This design was run with a modified .lib file in place of the original IHP SG13G2 PDK's. Gate delays, capacitances and power were changed (see the excerpt below), so these are not the results of the original IHP SG13G2. The PDK's .lef, .gds and wire RC files are unchanged.

===== src/rtl/pd_power_sequencer.sv =====
`default_nettype none
// ============================================================================
// Module   : pd_power_sequencer
// Purpose  : Sequences clock, isolation, retention, power-switch and voltage
//            controls for NUM_PD domains. Optional macro PD_SEQ_PWR_ACK_EN
//            adds pwr_ack handshaking with timeout ACK_TMO.
// Revision : 1.0
// ============================================================================
module pd_power_sequencer #(
  parameter int                NUM_PD   = 3,
  parameter int                NUM_VLVL = 3,
  parameter int                STEP_CYC = 2,
  parameter int                CNT_W    = 8,
  parameter logic [NUM_PD-1:0] RST_PWR  = {NUM_PD{1'b1}}
`ifdef PD_SEQ_PWR_ACK_EN
  ,
  parameter int                ACK_TMO  = 64
`endif
) (
  input  logic                                           clk,
  input  logic                                           reset,
  input  logic                                           req_valid,
  output logic                                           req_ready,
  input  logic [((NUM_PD > 1) ? $clog2(NUM_PD) : 1)-1:0]     req_pd,
  input  logic [1:0]                                     req_op,
  input  logic [((NUM_VLVL > 1) ? $clog2(NUM_VLVL) : 1)-1:0] req_vlvl,
  input  logic [NUM_PD-1:0]                              ret_cfg,
  input  logic [NUM_PD-1:0]                              iso_cfg,
`ifdef PD_SEQ_PWR_ACK_EN
  input  logic [NUM_PD-1:0]                              pwr_ack,
`endif
  output logic [NUM_PD-1:0]                              clk_en,
  output logic [NUM_PD-1:0]                              iso,
  output logic [NUM_PD-1:0]                              ret,
  output logic [NUM_PD-1:0]                              pwr,
  output logic [NUM_PD*NUM_VLVL-1:0]                     vsel,
  output logic                                           done,
  output logic                                           err
);

  localparam int PD_W = (NUM_PD > 1) ? $clog2(NUM_PD) : 1;
  localparam int VL_W = (NUM_VLVL > 1) ? $clog2(NUM_VLVL) : 1;
  localparam int VS_W = NUM_PD * NUM_VLVL;
  localparam logic [VS_W-1:0]  VSEL_RST    = {NUM_PD{NUM_VLVL'(1)}};
  localparam logic [CNT_W-1:0] STEP_RELOAD = CNT_W'(STEP_CYC - 1);
  localparam logic [1:0] OP_OFF  = 2'b00;
  localparam logic [1:0] OP_ON   = 2'b01;
  localparam logic [1:0] OP_VSET = 2'b10;
  localparam logic [1:0] OP_RSVD = 2'b11;

  typedef enum logic [3:0] {
    IDLE, CLK_STOP, ISO_ON, RET_ON, PWR_OFF, PWR_ON,
    RET_OFF, ISO_OFF, CLK_START, V_MAKE, V_BREAK
  } state_t;

  state_t            state_q, state_d;
  logic [CNT_W-1:0]  cnt_q, cnt_d;
  logic [PD_W-1:0]   pd_q, pd_d;
  logic [1:0]        op_q, op_d;
  logic [VL_W-1:0]   vlvl_q, vlvl_d;
  logic              ret_en_q, ret_en_d;
  logic              iso_en_q, iso_en_d;
  logic [NUM_PD-1:0] clk_en_q, clk_en_d;
  logic [NUM_PD-1:0] iso_q, iso_d;
  logic [NUM_PD-1:0] ret_q, ret_d;
  logic [NUM_PD-1:0] pwr_q, pwr_d;
  logic [VS_W-1:0]   vsel_q, vsel_d;
  logic              done_q, done_d;
  logic              err_q, err_d;
  logic              done_pend_q, done_pend_d;
  logic              err_pend_q, err_pend_d;

  logic [NUM_PD-1:0]   w_req_sel, w_sel;
  logic [NUM_VLVL-1:0] w_req_oh, w_new_oh, w_req_vsel;
  logic [VS_W-1:0]     w_vmask, w_vnew;
  logic                w_pd_ok, w_vl_ok, w_req_on, w_reject, w_same_lvl;

`ifdef PD_SEQ_PWR_ACK_EN
  localparam int TMO_W = $clog2(ACK_TMO + 1);
  logic             ack_wait_q, ack_wait_d;
  logic [TMO_W-1:0] tmo_q, tmo_d;
  logic             w_ack, w_tmo;
  assign w_ack = |(pwr_ack & w_sel);
  assign w_tmo = (tmo_q == TMO_W'(ACK_TMO - 1));
`endif

  always_comb begin : p_decode
    w_req_sel  = '0;
    w_sel      = '0;
    w_req_oh   = '0;
    w_new_oh   = '0;
    w_req_vsel = '0;
    w_vmask    = '0;
    w_vnew     = '0;
    for (int l = 0; l < NUM_VLVL; l++) begin
      w_req_oh[l] = (req_vlvl == VL_W'(l));
      w_new_oh[l] = (vlvl_q == VL_W'(l));
    end
    for (int d = 0; d < NUM_PD; d++) begin
      w_req_sel[d] = (req_pd == PD_W'(d));
      w_sel[d]     = (pd_q == PD_W'(d));
      if (w_req_sel[d]) w_req_vsel = vsel_q[d*NUM_VLVL +: NUM_VLVL];
      if (w_sel[d]) begin
        w_vmask[d*NUM_VLVL +: NUM_VLVL] = '1;
        w_vnew[d*NUM_VLVL +: NUM_VLVL]  = w_new_oh;
      end
    end
  end

  // An out-of-range index or level decodes to an all-zero one-hot.
  assign w_pd_ok    = |w_req_sel;
  assign w_vl_ok    = |w_req_oh;
  assign w_req_on   = |(w_req_sel & pwr_q);
  assign w_reject   = !w_pd_ok || !w_vl_ok || (req_op == OP_RSVD) ||
                      ((req_op == OP_OFF)  && !w_req_on) ||
                      ((req_op == OP_ON)   &&  w_req_on) ||
                      ((req_op == OP_VSET) && !w_req_on);
  assign w_same_lvl = (req_op == OP_VSET) && (w_req_vsel == w_req_oh);

  always_comb begin : p_next
    state_d     = state_q;
    cnt_d       = cnt_q;
    pd_d        = pd_q;
    op_d        = op_q;
    vlvl_d      = vlvl_q;
    ret_en_d    = ret_en_q;
    iso_en_d    = iso_en_q;
    clk_en_d    = clk_en_q;
    iso_d       = iso_q;
    ret_d       = ret_q;
    pwr_d       = pwr_q;
    vsel_d      = vsel_q;
    done_d      = done_pend_q;
    err_d       = err_pend_q;
    done_pend_d = 1'b0;
    err_pend_d  = 1'b0;
`ifdef PD_SEQ_PWR_ACK_EN
    ack_wait_d  = ack_wait_q;
    tmo_d       = tmo_q;
`endif
    if (state_q == IDLE) begin
      if (req_valid) begin
        if (w_reject) begin
          err_pend_d = 1'b1;
        end else if (w_same_lvl) begin
          done_pend_d = 1'b1;
        end else begin
          pd_d     = req_pd;
          op_d     = req_op;
          vlvl_d   = req_vlvl;
          ret_en_d = |(ret_cfg & w_req_sel);
          iso_en_d = |(iso_cfg & w_req_sel);
          cnt_d    = '0;
          state_d  = (req_op == OP_ON) ? PWR_ON : CLK_STOP;
        end
      end
    end else if (cnt_q != '0) begin
      cnt_d = cnt_q - CNT_W'(1);
    end else begin
      cnt_d = STEP_RELOAD;
      case (state_q)
        CLK_STOP: begin
          clk_en_d = clk_en_q & ~w_sel;
          if (op_q == OP_VSET) state_d = V_MAKE;
          else if (iso_en_q)   state_d = ISO_ON;
          else if (ret_en_q)   state_d = RET_ON;
          else                 state_d = PWR_OFF;
        end
        ISO_ON: begin
          iso_d   = iso_q | w_sel;
          state_d = ret_en_q ? RET_ON : PWR_OFF;
        end
        RET_ON: begin
          ret_d   = ret_q | w_sel;
          state_d = PWR_OFF;
        end
        PWR_OFF: begin
`ifdef PD_SEQ_PWR_ACK_EN
          if (!ack_wait_q) begin
            pwr_d      = pwr_q & ~w_sel;
            ack_wait_d = 1'b1;
            tmo_d      = '0;
            cnt_d      = '0;
          end else if (!w_ack) begin
            ack_wait_d = 1'b0;
            done_d     = 1'b1;
            state_d    = IDLE;
          end else if (w_tmo) begin
            ack_wait_d = 1'b0;
            err_d      = 1'b1;
            state_d    = IDLE;
          end else begin
            tmo_d = tmo_q + TMO_W'(1);
            cnt_d = '0;
          end
`else
          pwr_d   = pwr_q & ~w_sel;
          done_d  = 1'b1;
          state_d = IDLE;
`endif
        end
        PWR_ON: begin
`ifdef PD_SEQ_PWR_ACK_EN
          if (!ack_wait_q) begin
            pwr_d      = pwr_q | w_sel;
            ack_wait_d = 1'b1;
            tmo_d      = '0;
            cnt_d      = '0;
          end else if (w_ack) begin
            ack_wait_d = 1'b0;
            if (ret_en_q)      state_d = RET_OFF;
            else if (iso_en_q) state_d = ISO_OFF;
            else               state_d = CLK_START;
          end else if (w_tmo) begin
            ack_wait_d = 1'b0;
            err_d      = 1'b1;
            state_d    = IDLE;
          end else begin
            tmo_d = tmo_q + TMO_W'(1);
            cnt_d = '0;
          end
`else
          pwr_d = pwr_q | w_sel;
          if (ret_en_q)      state_d = RET_OFF;
          else if (iso_en_q) state_d = ISO_OFF;
          else               state_d = CLK_START;
`endif
        end
        RET_OFF: begin
          ret_d   = ret_q & ~w_sel;
          state_d = iso_en_q ? ISO_OFF : CLK_START;
        end
        ISO_OFF: begin
          iso_d   = iso_q & ~w_sel;
          state_d = CLK_START;
        end
        CLK_START: begin
          clk_en_d = clk_en_q | w_sel;
          done_d   = 1'b1;
          state_d  = IDLE;
        end
        // Make-before-break: the new level joins the old one before the old drops.
        V_MAKE: begin
          vsel_d  = vsel_q | w_vnew;
          state_d = V_BREAK;
        end
        V_BREAK: begin
          vsel_d  = (vsel_q & ~w_vmask) | w_vnew;
          state_d = CLK_START;
        end
        default: state_d = IDLE;
      endcase
    end
  end

  always_ff @(posedge clk or negedge reset) begin
    if (!reset) begin
      state_q     <= IDLE;
      cnt_q       <= '0;
      pd_q        <= '0;
      op_q        <= '0;
      vlvl_q      <= '0;
      ret_en_q    <= 1'b0;
      iso_en_q    <= 1'b0;
      clk_en_q    <= RST_PWR;
      iso_q       <= '0;
      ret_q       <= '0;
      pwr_q       <= RST_PWR;
      vsel_q      <= VSEL_RST;
      done_q      <= 1'b0;
      err_q       <= 1'b0;
      done_pend_q <= 1'b0;
      err_pend_q  <= 1'b0;
`ifdef PD_SEQ_PWR_ACK_EN
      ack_wait_q  <= 1'b0;
      tmo_q       <= '0;
`endif
    end else begin
      state_q     <= state_d;
      cnt_q       <= cnt_d;
      pd_q        <= pd_d;
      op_q        <= op_d;
      vlvl_q      <= vlvl_d;
      ret_en_q    <= ret_en_d;
      iso_en_q    <= iso_en_d;
      clk_en_q    <= clk_en_d;
      iso_q       <= iso_d;
      ret_q       <= ret_d;
      pwr_q       <= pwr_d;
      vsel_q      <= vsel_d;
      done_q      <= done_d;
      err_q       <= err_d;
      done_pend_q <= done_pend_d;
      err_pend_q  <= err_pend_d;
`ifdef PD_SEQ_PWR_ACK_EN
      ack_wait_q  <= ack_wait_d;
      tmo_q       <= tmo_d;
`endif
    end
  end

  assign req_ready = (state_q == IDLE);
  assign clk_en    = clk_en_q;
  assign iso       = iso_q;
  assign ret       = ret_q;
  assign pwr       = pwr_q;
  assign vsel      = vsel_q;
  assign done      = done_q;
  assign err       = err_q;

endmodule
`default_nettype wire


===== config.mk =====
export PLATFORM = ihp-sg13g2
export DESIGN_NAME = pd_power_sequencer
export DESIGN_NICKNAME = d
export VERILOG_FILES = /design/src/rtl/pd_power_sequencer.sv
export SDC_FILE = /design/constraint.sdc
export NUM_CORES = 1
export LEC_CHECK = 0
export ABC_CLOCK_PERIOD_IN_PS = 5080
export BUFFER_PORTS_ARGS = -buffer_cell sg13g2_buf_2
export CORE_MARGIN = 20
export CORE_UTILIZATION = 50
export CTS_BUF_LIST = sg13g2_buf_16
export DETAILED_ROUTE_END_ITERATION = 16
export LIB_FILES = /design/modified/sg13g2_stdcell_typ_1p20V_25C.lib
export PLACE_DENSITY = 0.72
export RECOVER_POWER = 50
export SLEW_MARGIN = 25
export SYNTH_ARGS = -nofsm -noshare
export SYNTH_HDL_FRONTEND = slang
export SYNTH_SLANG_ARGS = --single-unit

===== constraint.sdc =====
create_clock -name clk -period 5.08 [get_ports clk]
set_input_delay 1.27 -clock clk [delete_from_list [all_inputs] [get_ports clk]]
set_output_delay 1.27 -clock clk [all_outputs]
set_load 0.02 [all_outputs]

===== ihp-sg13g2_excerpts/config.mk =====
# From ihp-sg13g2/config.mk (excerpt)
# The design's config.mk overrides what is set with ?=.
export DONT_USE_CELLS += \
sg13g2_lgcp_1 \
sg13g2_sighold \
sg13g2_slgcp_1 \
sg13g2_dfrbp_2
export IO_PLACER_V ?= Metal2
export IO_PLACER_H ?= Metal3
export CORE_MARGIN ?= 17.5
export PLACE_DENSITY ?= 0.65
export MIN_ROUTING_LAYER    ?= Metal2
export MAX_ROUTING_LAYER    ?= Metal5

===== ihp-sg13g2_excerpts/tech.lef =====
# From ihp-sg13g2/lef/sg13g2_tech.lef (excerpt)
LAYER Metal2
  TYPE ROUTING ;
  DIRECTION VERTICAL ;
  PITCH 0.48 ;
  WIDTH 0.20 ;
END Metal2
LAYER Metal3
  TYPE ROUTING ;
  DIRECTION HORIZONTAL ;
  PITCH 0.42 ;
  WIDTH 0.20 ;
END Metal3
LAYER Metal4
  TYPE ROUTING ;
  DIRECTION VERTICAL ;
  PITCH 0.48 ;
  WIDTH 0.20 ;
END Metal4
LAYER Metal5
  TYPE ROUTING ;
  DIRECTION HORIZONTAL ;
  PITCH 0.42 ;
  WIDTH 0.20 ;
END Metal5
# From ihp-sg13g2/lef/sg13g2_stdcell.lef (excerpt)
SITE CoreSite
  CLASS CORE ;
  SIZE 0.48 BY 3.78 ;
END CoreSite

===== ihp-sg13g2_excerpts/setRC.tcl =====
# From ihp-sg13g2/setRC.tcl (excerpt)
# Resistance in kohm and capacitance in pF, per um of wire. Final timing uses extracted values instead.
set_layer_rc -layer Metal2 -resistance 2.53519E-03 -capacitance 1.69121E-04
set_layer_rc -layer Metal3 -resistance 1.54329E-03 -capacitance 1.82832E-04
set_layer_rc -layer Metal4 -resistance 6.31424E-04 -capacitance 1.66454E-04
set_layer_rc -layer Metal5 -resistance 6.84051E-04 -capacitance 8.57431E-05
set_wire_rc -signal -resistance 2.07259E-03 -capacitance 1.73072E-04
set_wire_rc -clock -resistance 2.48603E-03 -capacitance 1.44812E-04

===== ihp-sg13g2_excerpts/modified/cells.lib =====
/* modified .lib: these are not the original PDK's values */
/* Excerpt of the modified library that the flow read. It holds, for a selection of cell families,
   the type with the most instances after synthesis. It also covers part of the worst setup path
   after layout. Some of that path's arcs have their delay table, with only the index points near
   the path's slews and loads. Where several tables fit an arc's edges, the slowest sets its delay;
   tables that set no delay on this path are left out. The other tables are samples, cut to their
   first index points. Other cells, attributes and tables are omitted. */
/* /design/modified/sg13g2_stdcell_typ_1p20V_25C.lib (modified) */
library (sg13g2_stdcell_typ_1p20V_25C) {
  delay_model : table_lookup;
  capacitive_load_unit (1,pf);
  leakage_power_unit : "1pW";
  time_unit : "1ns";
  voltage_unit : "1V";
  nom_voltage : 1.2;
  power_lut_template (POWER_7x7ds1) {
    variable_1 : input_transition_time;
    variable_2 : total_output_net_capacitance;
  }
  lu_table_template (TIMING_DELAY_7x7ds1) {
    variable_1 : input_net_transition;
    variable_2 : total_output_net_capacitance;
  }
  power_lut_template (passive_POWER_7x1ds1) {
    variable_1 : input_transition_time;
  }
  cell (sg13g2_a21oi_1) {
    area : 9.072;
    cell_leakage_power : 93.8711;
    pin (Y) {
      direction : "output";
      function : "!((A1*A2)+B1)";
      max_capacitance : 0.3;
    }
    pin (A1) {
      direction : "input";
      capacitance : 0.00256183;
    }
    pin (A2) {
      direction : "input";
      capacitance : 0.00259207;
    }
    pin (B1) {
      direction : "input";
      capacitance : 0.00244655;
    }
  }
  cell (sg13g2_a21oi_2) {
    area : 14.5152;
    pin (Y) {
      direction : "output";
      function : "!((A1*A2)+B1)";
      max_capacitance : 0.6;
      timing () {
        related_pin : "A2";
        timing_sense : negative_unate;
        timing_type : combinational;
        cell_fall (TIMING_DELAY_7x7ds1) {
          index_1 ("0.0966, 0.174, 0.3294");
          index_2 ("0.001, 0.0468");
          values ( \
            "0.0996157, 0.254202", \
            "0.125623, 0.300991", \
            "0.161371, 0.378261" \
          );
        }
      }
    }
    pin (A1) {
      direction : "input";
      capacitance : 0.00494108;
    }
    pin (A2) {
      direction : "input";
      capacitance : 0.00516824;
    }
    pin (B1) {
      direction : "input";
      capacitance : 0.00479409;
    }
  }
  cell (sg13g2_a22oi_1) {
    area : 10.8486;
    pin (Y) {
      direction : "output";
      function : "!((A1*A2)+(B1*B2))";
      max_capacitance : 0.3;
      timing () {
        related_pin : "A2";
        timing_sense : negative_unate;
        timing_type : combinational;
        when : "(A1 * B1)";
        cell_fall (TIMING_DELAY_7x7ds1) {
          index_1 ("0.174, 0.3294");
          index_2 ("0.001, 0.0234");
          values ( \
            "0.143708, 0.309349", \
            "0.186263, 0.387663" \
          );
        }
      }
    }
    pin (A1) {
      direction : "input";
      capacitance : 0.00263807;
    }
    pin (A2) {
      direction : "input";
      capacitance : 0.00263134;
    }
    pin (B1) {
      direction : "input";
      capacitance : 0.00258219;
    }
    pin (B2) {
      direction : "input";
      capacitance : 0.00256308;
    }
  }
  cell (sg13g2_and2_1) {
    area : 9.072;
    cell_leakage_power : 99.0792;
    pin (X) {
      direction : "output";
      function : "(A*B)";
      max_capacitance : 0.3;
    }
    pin (A) {
      direction : "input";
      capacitance : 0.00221203;
    }
    pin (B) {
      direction : "input";
      capacitance : 0.00220642;
    }
  }
  cell (sg13g2_and4_1) {
    area : 14.5152;
    pin (X) {
      direction : "output";
      function : "(A*B*C*D)";
      max_capacitance : 0.3;
      timing () {
        related_pin : "D";
        timing_sense : positive_unate;
        timing_type : combinational;
        cell_fall (TIMING_DELAY_7x7ds1) {
          index_1 ("0.0186, 0.0966, 0.174");
          index_2 ("0.001, 0.0234");
          values ( \
            "0.102698, 0.183967", \
            "0.156982, 0.238921", \
            "0.195322, 0.279234" \
          );
        }
      }
    }
    pin (A) {
      direction : "input";
      capacitance : 0.0020617;
    }
    pin (B) {
      direction : "input";
      capacitance : 0.00217134;
    }
    pin (C) {
      direction : "input";
      capacitance : 0.00216734;
    }
    pin (D) {
      direction : "input";
      capacitance : 0.00217426;
    }
  }
  cell (sg13g2_buf_1) {
    area : 7.2576;
    cell_leakage_power : 67.2934;
    pin (X) {
      direction : "output";
      function : "A";
      max_capacitance : 0.3;
    }
    pin (A) {
      direction : "input";
      capacitance : 0.00228602;
    }
  }
  cell (sg13g2_buf_2) {
    area : 9.072;
    pin (X) {
      direction : "output";
      function : "A";
      max_capacitance : 0.6;
      timing () {
        related_pin : "A";
        timing_sense : positive_unate;
        timing_type : combinational;
        cell_rise (TIMING_DELAY_7x7ds1) {
          index_1 ("0.0186, 0.0966");
          index_2 ("0.001, 0.0468, 0.078");
          values ( \
            "0.056629, 0.127464, 0.171667", \
            "0.0944435, 0.16637, 0.210524" \
          );
        }
      }
    }
    pin (A) {
      direction : "input";
      capacitance : 0.00264545;
    }
  }
  cell (sg13g2_dfrbpq_1) {
    area : 48.9888;
    cell_leakage_power : 306.31;
    pin (Q) {
      direction : "output";
      function : "IQ";
      max_capacitance : 0.3;
      timing () {
        related_pin : "CLK";
        timing_sense : non_unate;
        timing_type : rising_edge;
        cell_rise (TIMING_DELAY_7x7ds1) {
          index_1 ("0.0186, 0.0966");
          index_2 ("0.001, 0.0234");
          values ( \
            "0.137555, 0.194969", \
            "0.170617, 0.228538" \
          );
        }
      }
    }
    pin (CLK) {
      direction : "input";
      capacitance : 0.00235423;
      internal_power () {
        rise_power (passive_POWER_7x1ds1) {
          index_1 ("0.0186, 0.0966");
          values ( \
            "0.0170121, 0.0164172" \
          );
        }
      }
    }
    pin (D) {
      direction : "input";
      capacitance : 0.00120668;
    }
    pin (RESET_B) {
      direction : "input";
      capacitance : 0.00432366;
    }
    ff (IQ,IQN) {
      clear : "RESET_B'";
      clocked_on : "CLK";
      next_state : "D";
    }
  }
  cell (sg13g2_inv_1) {
    area : 5.4432;
    cell_leakage_power : 34.0217;
    pin (Y) {
      direction : "output";
      function : "!(A)";
      max_capacitance : 0.3;
      timing () {
        related_pin : "A";
        timing_sense : negative_unate;
        timing_type : combinational;
        cell_rise (TIMING_DELAY_7x7ds1) {
          index_1 ("0.0186, 0.0966");
          index_2 ("0.001, 0.0234");
          values ( \
            "0.0222099, 0.0916887", \
            "0.0430201, 0.137569" \
          );
        }
      }
    }
    pin (A) {
      direction : "input";
      capacitance : 0.0026954;
    }
  }
  cell (sg13g2_mux2_1) {
    area : 18.144;
    cell_leakage_power : 96.0722;
    pin (X) {
      direction : "output";
      function : "(!S*A0)+(S*A1)";
      max_capacitance : 0.3;
      timing () {
        related_pin : "S";
        timing_sense : negative_unate;
        timing_type : combinational;
        when : "(A0 * !A1)";
        cell_fall (TIMING_DELAY_7x7ds1) {
          index_1 ("0.3294, 0.6408");
          index_2 ("0.001, 0.0234");
          values ( \
            "0.331197, 0.428849", \
            "0.397257, 0.494945" \
          );
        }
      }
      internal_power () {
        related_pin : "S";
        rise_power (POWER_7x7ds1) {
          index_1 ("0.0186, 0.0966, 0.174");
          index_2 ("0.001, 0.0234");
          values ( \
            "0.0160659, 0.0167395", \
            "0.0159042, 0.0165437", \
            "0.015849, 0.0163632" \
          );
        }
      }
    }
    pin (A0) {
      direction : "input";
      capacitance : 0.00330885;
    }
    pin (A1) {
      direction : "input";
      capacitance : 0.00343269;
    }
    pin (S) {
      direction : "input";
      capacitance : 0.00600987;
    }
  }
  cell (sg13g2_nand2_1) {
    area : 7.2576;
    cell_leakage_power : 42.2477;
    pin (Y) {
      direction : "output";
      function : "!(A*B)";
      max_capacitance : 0.3;
      timing () {
        related_pin : "A";
        timing_sense : negative_unate;
        timing_type : combinational;
        cell_rise (TIMING_DELAY_7x7ds1) {
          index_1 ("0.0186, 0.0966");
          index_2 ("0.001, 0.0234");
          values ( \
            "0.0304421, 0.116393", \
            "0.0585655, 0.173547" \
          );
        }
      }
    }
    pin (A) {
      direction : "input";
      capacitance : 0.00251076;
    }
    pin (B) {
      direction : "input";
      capacitance : 0.00259096;
    }
  }
  cell (sg13g2_nor2_1) {
    area : 7.2576;
    cell_leakage_power : 45.6079;
    pin (Y) {
      direction : "output";
      function : "!(A+B)";
      max_capacitance : 0.3;
    }
    pin (A) {
      direction : "input";
      capacitance : 0.00377044;
    }
    pin (B) {
      direction : "input";
      capacitance : 0.00361963;
    }
  }
  cell (sg13g2_nor2b_2) {
    area : 12.7008;
    pin (Y) {
      direction : "output";
      function : "!(A+!B_N)";
      max_capacitance : 0.6;
      timing () {
        related_pin : "B_N";
        timing_sense : positive_unate;
        timing_type : combinational;
        cell_rise (TIMING_DELAY_7x7ds1) {
          index_1 ("0.0186, 0.0966");
          index_2 ("0.001, 0.0468");
          values ( \
            "0.121764, 0.331672", \
            "0.180705, 0.390797" \
          );
        }
      }
    }
    pin (A) {
      direction : "input";
      capacitance : 0.00703285;
    }
    pin (B_N) {
      direction : "input";
      capacitance : 0.00332378;
    }
  }
  cell (sg13g2_o21ai_1) {
    area : 9.072;
    cell_leakage_power : 54.4552;
    pin (Y) {
      direction : "output";
      function : "!((A1+A2)*B1)";
      max_capacitance : 0.3;
      timing () {
        related_pin : "A2";
        timing_sense : negative_unate;
        timing_type : combinational;
        cell_rise (TIMING_DELAY_7x7ds1) {
          index_1 ("0.0966, 0.174");
          index_2 ("0.0234, 0.039");
          values ( \
            "0.362868, 0.517991", \
            "0.412985, 0.568738" \
          );
        }
      }
      internal_power () {
        related_pin : "B1";
        rise_power (POWER_7x7ds1) {
          index_1 ("0.0186, 0.0966");
          index_2 ("0.001, 0.0234, 0.039");
          values ( \
            "0.00291718, 0.00380181, 0.00378868", \
            "0.002653, 0.00339524, 0.00346237" \
          );
        }
      }
    }
    pin (A1) {
      direction : "input";
      capacitance : 0.0030344;
    }
    pin (A2) {
      direction : "input";
      capacitance : 0.00300654;
    }
    pin (B1) {
      direction : "input";
      capacitance : 0.00288867;
    }
  }
  cell (sg13g2_or2_1) {
    area : 9.072;
    cell_leakage_power : 64.3412;
    pin (X) {
      direction : "output";
      function : "(A+B)";
      max_capacitance : 0.3;
      timing () {
        related_pin : "A";
        timing_sense : positive_unate;
        timing_type : combinational;
        cell_rise (TIMING_DELAY_7x7ds1) {
          index_1 ("0.0186, 0.0966");
          index_2 ("0.001, 0.0234");
          values ( \
            "0.0631307, 0.137022", \
            "0.104754, 0.179231" \
          );
        }
      }
    }
    pin (A) {
      direction : "input";
      capacitance : 0.00311063;
    }
    pin (B) {
      direction : "input";
      capacitance : 0.00289437;
    }
  }
  cell (sg13g2_xnor2_1) {
    area : 14.5152;
    cell_leakage_power : 124.651;
    pin (Y) {
      direction : "output";
      function : "!(A^B)";
      max_capacitance : 0.3;
      timing () {
        related_pin : "A";
        timing_sense : non_unate;
        timing_type : combinational;
        cell_rise (TIMING_DELAY_7x7ds1) {
          index_1 ("0.0186, 0.0966, 0.174");
          index_2 ("0.001, 0.0234");
          values ( \
            "0.0734347, 0.25166", \
            "0.110616, 0.295087", \
            "0.133714, 0.332595" \
          );
        }
      }
    }
    pin (A) {
      direction : "input";
      capacitance : 0.00607153;
    }
    pin (B) {
      direction : "input";
      capacitance : 0.00549537;
    }
  }
}

(results with the modified .lib)
Yosys cells after proc, flatten, opt, wreduce, memory -nomap -nowiden
Index checks and enable logic that the tools add are counted.
Operators by class
  mux-type cells: 41
  add/sub/neg operators: 1
  eq/ne operators: 27
  bitwise operators: 20
  reduce and logical (&&, ||, !) cells: 39
Operators by type and width (number)
  $mux W8: 5
  $mux W3: 12
  $mux W4: 8
  $pmux W4 S7: 1
  $pmux W3 S2: 4
  $and A3 B3 Y3: 7
  $or A9 B9 Y9: 2
  $pmux W9 S2: 1
  $reduce_and A3 Y1: 6
  $eq A4 B3 Y1 const B: 4
  $reduce_or A3 Y1: 5
  $eq A2 B2 Y1 const B: 7
  $eq A4 B4 Y1 const B: 3
  $or A3 B3 Y3: 4
  $eq A2 B1 Y1 const B: 5
  $logic_not A2 Y1: 5
  $mux W1: 10
  $reduce_bool A2 Y1: 5
  $and A9 B9 Y9: 1
  $not A9 Y9: 1
  $eq A4 B2 Y1 const B: 2
  $ne A2 B2 Y1 const B: 4
  $reduce_and A4 Y1: 2
  $reduce_bool A8 Y1: 1
  10 further kinds: 23
Storage, ports and cells
  register bits after elaboration: 45
  bits of input ports: 15
  output and inout port bits: 24

Logic depth before layout (Yosys ltp)
  depth after elaboration: 11
  depth in mapped cells: 9
  gate-level depth less buffers: 7

Least setup slack after synthesis
Ideal clock, no wire load.
  path kind: input-to-reg
  start: input port req_pd[1] (netlist name)
  end: register ret_en_q
  buffers on the path: 1
  setup time: 112 ps
  arrival: 2851 ps
  cell stages on the path: 8
  required time: 4968 ps
  setup slack: 2117 ps
  cell sequence: buf_4 mux2_1 a22oi_1 xnor2_1 a22oi_1 a21oi_2 nor2_2 mux2_1
On the way
  word-level cells in the longest chain between the ends: 10
  elaborated cells between the ends (all ways): 26
  those cells by class: eq/ne (3); mux (3); bitwise (4); reduce/logical (16)
RTL lines
  start: declaration: line 24  | input logic [((NUM_PD > 1) ? $clog2(NUM_PD) : 1)-1:0] req_pd,
  $eq A2 B1 Y1 (tied with other cells): line 100  | w_req_sel[d] = (req_pd == PD_W'(d));
  $and A3 B3 Y3 / $reduce_or A3 Y1 (equally long branches): line 113, 111
  $reduce_or A3 Y1 / $logic_not A1 Y1 (equally long branches): line 113, 114
  $logic_not A1 Y1 / $logic_or A1 B1 Y1 (equally long branches): line 115, 117, 114
  $logic_and A1 B1 Y1 / $logic_or A1 B1 Y1 (equally long branches): line 115, 114
  $logic_or A1 B1 Y1: line 114  | assign w_reject = !w_pd_ok || !w_vl_ok || (req_op == OP_RSVD) ||
  $logic_or A1 B1 Y1: line 115  | ((req_op == OP_OFF) && !w_req_on) ||
  $logic_or A1 B1 Y1: line 116  | ((req_op == OP_ON) && w_req_on) ||
  $not A1 Y1 (no line)
  $reduce_and A4 Y1 (no line)
  end signal: assignment: line 284  | ret_en_q <= ret_en_d;
  end: declaration: line 61  | logic ret_en_q, ret_en_d;
Several ways; a longest one is shown, not always the timed one.
A chain may end at the register's enable or synchronous reset.

Worst setup path after layout
  start: input port req_pd[0] (netlist name)
  end: register state_q[0]
On the way
  word-level cells in the longest chain between the ends: 10
  elaborated cells between the ends (all ways): 24
  those cells by class: eq/ne (5); mux (3); bitwise (1); reduce/logical (15)
RTL lines
  $eq A2 B1 Y1 (tied with other cells): line 100
  $and A3 B3 Y3 / $reduce_or A3 Y1 (equally long branches): line 113, 111
  $reduce_or A3 Y1 / $logic_not A1 Y1 (equally long branches): line 113, 114
  $logic_not A1 Y1 / $logic_or A1 B1 Y1 (equally long branches): line 115, 117, 114
  $logic_and A1 B1 Y1 / $logic_or A1 B1 Y1 (equally long branches): line 115, 114
  $logic_or A1 B1 Y1: line 114
  $logic_or A1 B1 Y1: line 115
  $logic_or A1 B1 Y1: line 116
  $ne A2 B2 Y1 (no line)
  $reduce_and A4 Y1 (no line) *
  end signal: assignment: line 279  | state_q <= state_d;
  end: declaration: line 56  | state_t state_q, state_d;
Every way passes the cells marked *; elsewhere a longest branch is shown, timed or not.

Cells and area after synthesis, for the excerpt's cell types
Cells by type
  dfrbpq_1: number 45, area 2204.5 um^2
  o21ai_1: number 45, area 408.2 um^2
  nand2_1: number 36, area 261.3 um^2
  nor2_1: number 25, area 181.4 um^2
  inv_1: number 21, area 114.3 um^2
  a21oi_1: number 20, area 181.4 um^2
  mux2_1: number 17, area 308.4 um^2
  a22oi_1: number 10, area 108.5 um^2
  buf_1: number 9, area 65.3 um^2
  and2_1: number 5, area 45.4 um^2
  or2_1: number 5, area 45.4 um^2
  and4_1: number 2, area 29.0 um^2
  xnor2_1: number 2, area 29.0 um^2
  a21oi_2: number 1, area 14.5 um^2
  nor2b_2: number 1, area 12.7 um^2
  types not in the excerpt (14): number 54, area 569.7 um^2
  all cells: number 298, area 4579.2 um^2

Slew, load and delay along the final worst setup path
Extracted parasitics: loads include the wires, and delays are computed at the effective capacitance, not at the whole load.
Start of the path
  path kind: input-to-reg
  input arrival: 1.2700 ns
Arc by arc
  buf_2: timing arc A->X, edge in and out rise->rise, input wire delay 0.0001 ns, input slew 0.0001 ns, fanout 7, output load 0.0312 pF, cell delay 0.0940 ns, arrival at the output 1.3641 ns
  nor2b_2: timing arc B_N->Y, edge in and out rise->rise, input wire delay 0.0004 ns, input slew 0.0730 ns, fanout 7, output load 0.0282 pF, cell delay 0.2877 ns, arrival at the output 1.6522 ns
  a22oi_1: timing arc A2->Y, edge in and out rise->fall, input wire delay 0.0002 ns, input slew 0.2097 ns, fanout 3, output load 0.0107 pF, cell delay 0.2286 ns, arrival at the output 1.8810 ns
  and4_1: timing arc D->X, edge in and out fall->fall, input wire delay 0.0000 ns, input slew 0.1560 ns, fanout 1, output load 0.0039 pF, cell delay 0.1973 ns, arrival at the output 2.0783 ns
  a22oi_1: timing arc A2->Y, edge in and out fall->rise, input wire delay 0.0000 ns, input slew 0.0397 ns, fanout 3, output load 0.0145 pF, cell delay 0.2159 ns, arrival at the output 2.2943 ns
  a21oi_2: timing arc A2->Y, edge in and out rise->fall, input wire delay 0.0002 ns, input slew 0.2282 ns, fanout 3, output load 0.0160 pF, cell delay 0.2002 ns, arrival at the output 2.4947 ns
  o21ai_1: timing arc A2->Y, edge in and out fall->rise, input wire delay 0.0002 ns, input slew 0.1242 ns, fanout 4, output load 0.0290 pF, cell delay 0.4366 ns, arrival at the output 2.9314 ns
  mux2_1: timing arc S->X, edge in and out rise->fall, input wire delay 0.0002 ns, input slew 0.4480 ns, fanout 1, output load 0.0018 pF, cell delay 0.3598 ns, arrival at the output 3.2914 ns
End of the path
  arrival: 3.2914 ns
  required time: 5.1320 ns
  setup slack: 1.8406 ns

(results with the modified .lib)
==> flow_summary.toml <==
[outcome]
status = "finished, final reports clean"

[layout]
area_growth_pct = 16.2
layout.nets = 364
stdcell_area_um2 = 5320
multi_input_area_um2 = 2180
stdcell_count = 350
seq_area_um2 = 2200
antennaDiodeCount = 0
drive_gt1_share_pct = 9.14
n_fill_cell = 482
mostFrequentLayoutCells = "45 x o21ai_1, 45 x dfrbpq_1, 36 x nand2_1"

[synthesis]
yosysSeqAreaShare_pct = 48.1
synth-seq-cells = 45
postSynthAreaPerCell_um2 = 15.4
yosysWarnings = 1
synth.distinct_cells = 29
ys.flop_type = "dfrbpq_1"
synthCells = 298
synth_fp_nets = 313
syn_area_um2 = 4580

[timing]
period_needed_ps = 3240
drv_fanout = 0
max_freq_mhz = 309
worst_pin_slew_ps = 523
setup_viol = 0
max_slew_margin_pct = 79.1
hold_viol_final = 0
period_share_pct = 63.8
rsz0062_at_grt = "no"
tns_ps = 0
skew_ps = 3.99
slew_viol_final = 0

[worst_setup_path]
r2r_end = "state_q[0]$_DFFE_PN0P_"
cp.arrival_ps = 3290
endpoint = "state_q[0]$_DFFE_PN0P_"
crit_path_end_kind = "register"
startpoint = "req_pd[0]"
r2r_cells = 6
critPathKind = "input port to register"
worst_ep_required_time_ps = 5130
start_kind = "input port"
r2r_slack_ps = 2930
rr_startpoint = "state_q[3]$_DFFE_PN0P_"
critical_path.max_fanout = 7

[die]
row_count = 24
num_io_pins = 39
die_area_um2 = 18400
core_um2 = 8670
tapCellCount = 0
die_h_um = 136
start_util_pct = 52.8
die_w_um = 136

[detailed_routing]
drt_iter0_drc = 90
wl_mm = 8.88
drc = 0
vias = 2184
drtAntennaViolNets = 0
wl_per_cell_um = 25.4
viasPerCell = 6.24
dr.pass1.iters = 4

[clock_tree]
cts_tree = "built"
numCtsBuffers = 9
cts_setup_buffers = 0
cts-htree-levels = 3
root_buffer = "buf_16"
cts_hold_buffers = 0
cts_resized = 0
clockBufferDepth = 2
path_clk_slew_ps = 20
clock_sinks = 45
clkLatencyLatePin_ps = 160

[power]
pwr_density_cell_nw_per_um2 = 381
leakagePower_nw = 129
ir_drop_uv = 3530

[grt]
grtUsagemetal2_pct = 16.1
grt_use_metal4_pct = 0.285
antenna_found_initial = 0
grt.metal3_usage_pct = 11.7
grt_overflow = 0
grt_pass1_wl_mm = 13.9
grt_pass1_vias = 2210
grt_busiest_layer = "Metal2"
grt.total_usage_pct = 6.88
grt_max_degree = 9

[job]
maxCapViolCount = 0

[placed_design]
dpl_cell_area_um2 = 4930
gp_congestion = 0.480
hpwlAfterDp_mm = 6.96
io_buffers = 38
dp.cells = 338

[min_path]
min_path_type = "register to register"
-- state kept, by name, indices dropped and copies added (netlist names), 2 cells and up --
name and cells:
pd_q 2, op_q 2, state_q 4, pwr 3
iso 3, vlvl_q 2, clk_en 3, cnt_q 8
vsel 9, ret 3
-- worst max-delay path, stage by stage --
cell and delay, ps:
buf_2 90, nor2b_2 290, a22oi_1 230, and4_1 200, a22oi_1 220, a21oi_2 200, o21ai_1 440, mux2_1 360
-- report_power, final --
part | switching, mW | internal, mW
clock network | 0.103 | 0.484
registers | 0.0598 | 0.925
logic | 0.219 | 0.235
-- metal layers --
layer   up-vias  routed length [um]
Metal2      982                4490
Metal1     1165                   -
Metal3       37                4190
Metal5        -                   0
Metal4        0                 198
-- Yosys cell counts, types with 2 or more instances --
library cell / count / area, um2
o21ai_1: 45 / 408
dfrbpq_1: 45 / 2200
nor2_1: 25 / 181
or4_1: 2 / 29.0
a21oi_1: 20 / 181
or2_1: 5 / 45.4
and4_1: 2 / 29.0
nor2_2: 2 / 21.8
nand3_1: 5 / 45.4
a22oi_1: 10 / 108
or3_1: 2 / 25.4
xnor2_1: 2 / 29.0
inv_1: 21 / 114
nand2_1: 36 / 261
nor2b_1: 6 / 54.4
nand2b_1: 10 / 90.7
mux2_1: 17 / 308
nand3b_1: 3 / 38.1
a21o_1: 7 / 88.9
buf_1: 9 / 65.3
nor3_1: 11 / 99.8
and3_1: 2 / 25.4
and2_1: 5 / 45.4
-- per-stage QoR --
stage	setup WS, ps	power (mW)	util [%]	hold WS (ps)
finish	1840	2.03	61.4	167
global placement	1760	1.44	56.9	164
detailed placement	1690	1.45	56.9	162
CTS	1870	2.04	61.8	168
floorplan	2120	1.32	-	160
global route	1710	2.10	61.4	174
-- logic make-up (layout without fill, tap and decap cells) --
group                     Yosys count  count (layout)  synth area share, %
and+or+nand+nor                   119             119                 22.4
buffers and inverters              31              83                 4.24
DFF                                45              45                 48.1
xor gates and xnor gates            2               2                0.634
AOI/OAI and AO/OA                  84              84                 17.8
muxes                              17              17                 6.74
-- cell type report --
type | count | share of cell area, %
multi-input combinational | 222 | 41.0
clock buffer | 9 | 7.67
clock inverter | 3 | 0.307
sequential | 45 | 41.4
timing repair buffer | 50 | 7.44
inverter | 21 | 2.15
-- worst min-delay path by stage --
stage               cells after the start  slack [ps]             to       startpoint
floorplan                               0         160  err$_DFF_PN0_  err_d$_DFF_PN0_
global placement                        0         160  err$_DFF_PN0_  err_d$_DFF_PN0_
detailed placement                      0         160  err$_DFF_PN0_  err_d$_DFF_PN0_
CTS                                     0         170  err$_DFF_PN0_  err_d$_DFF_PN0_
global route                            0         170  err$_DFF_PN0_  err_d$_DFF_PN0_
finish                                  0         170  err$_DFF_PN0_  err_d$_DFF_PN0_
No activity file was read; power rests on OpenSTA's default activity.
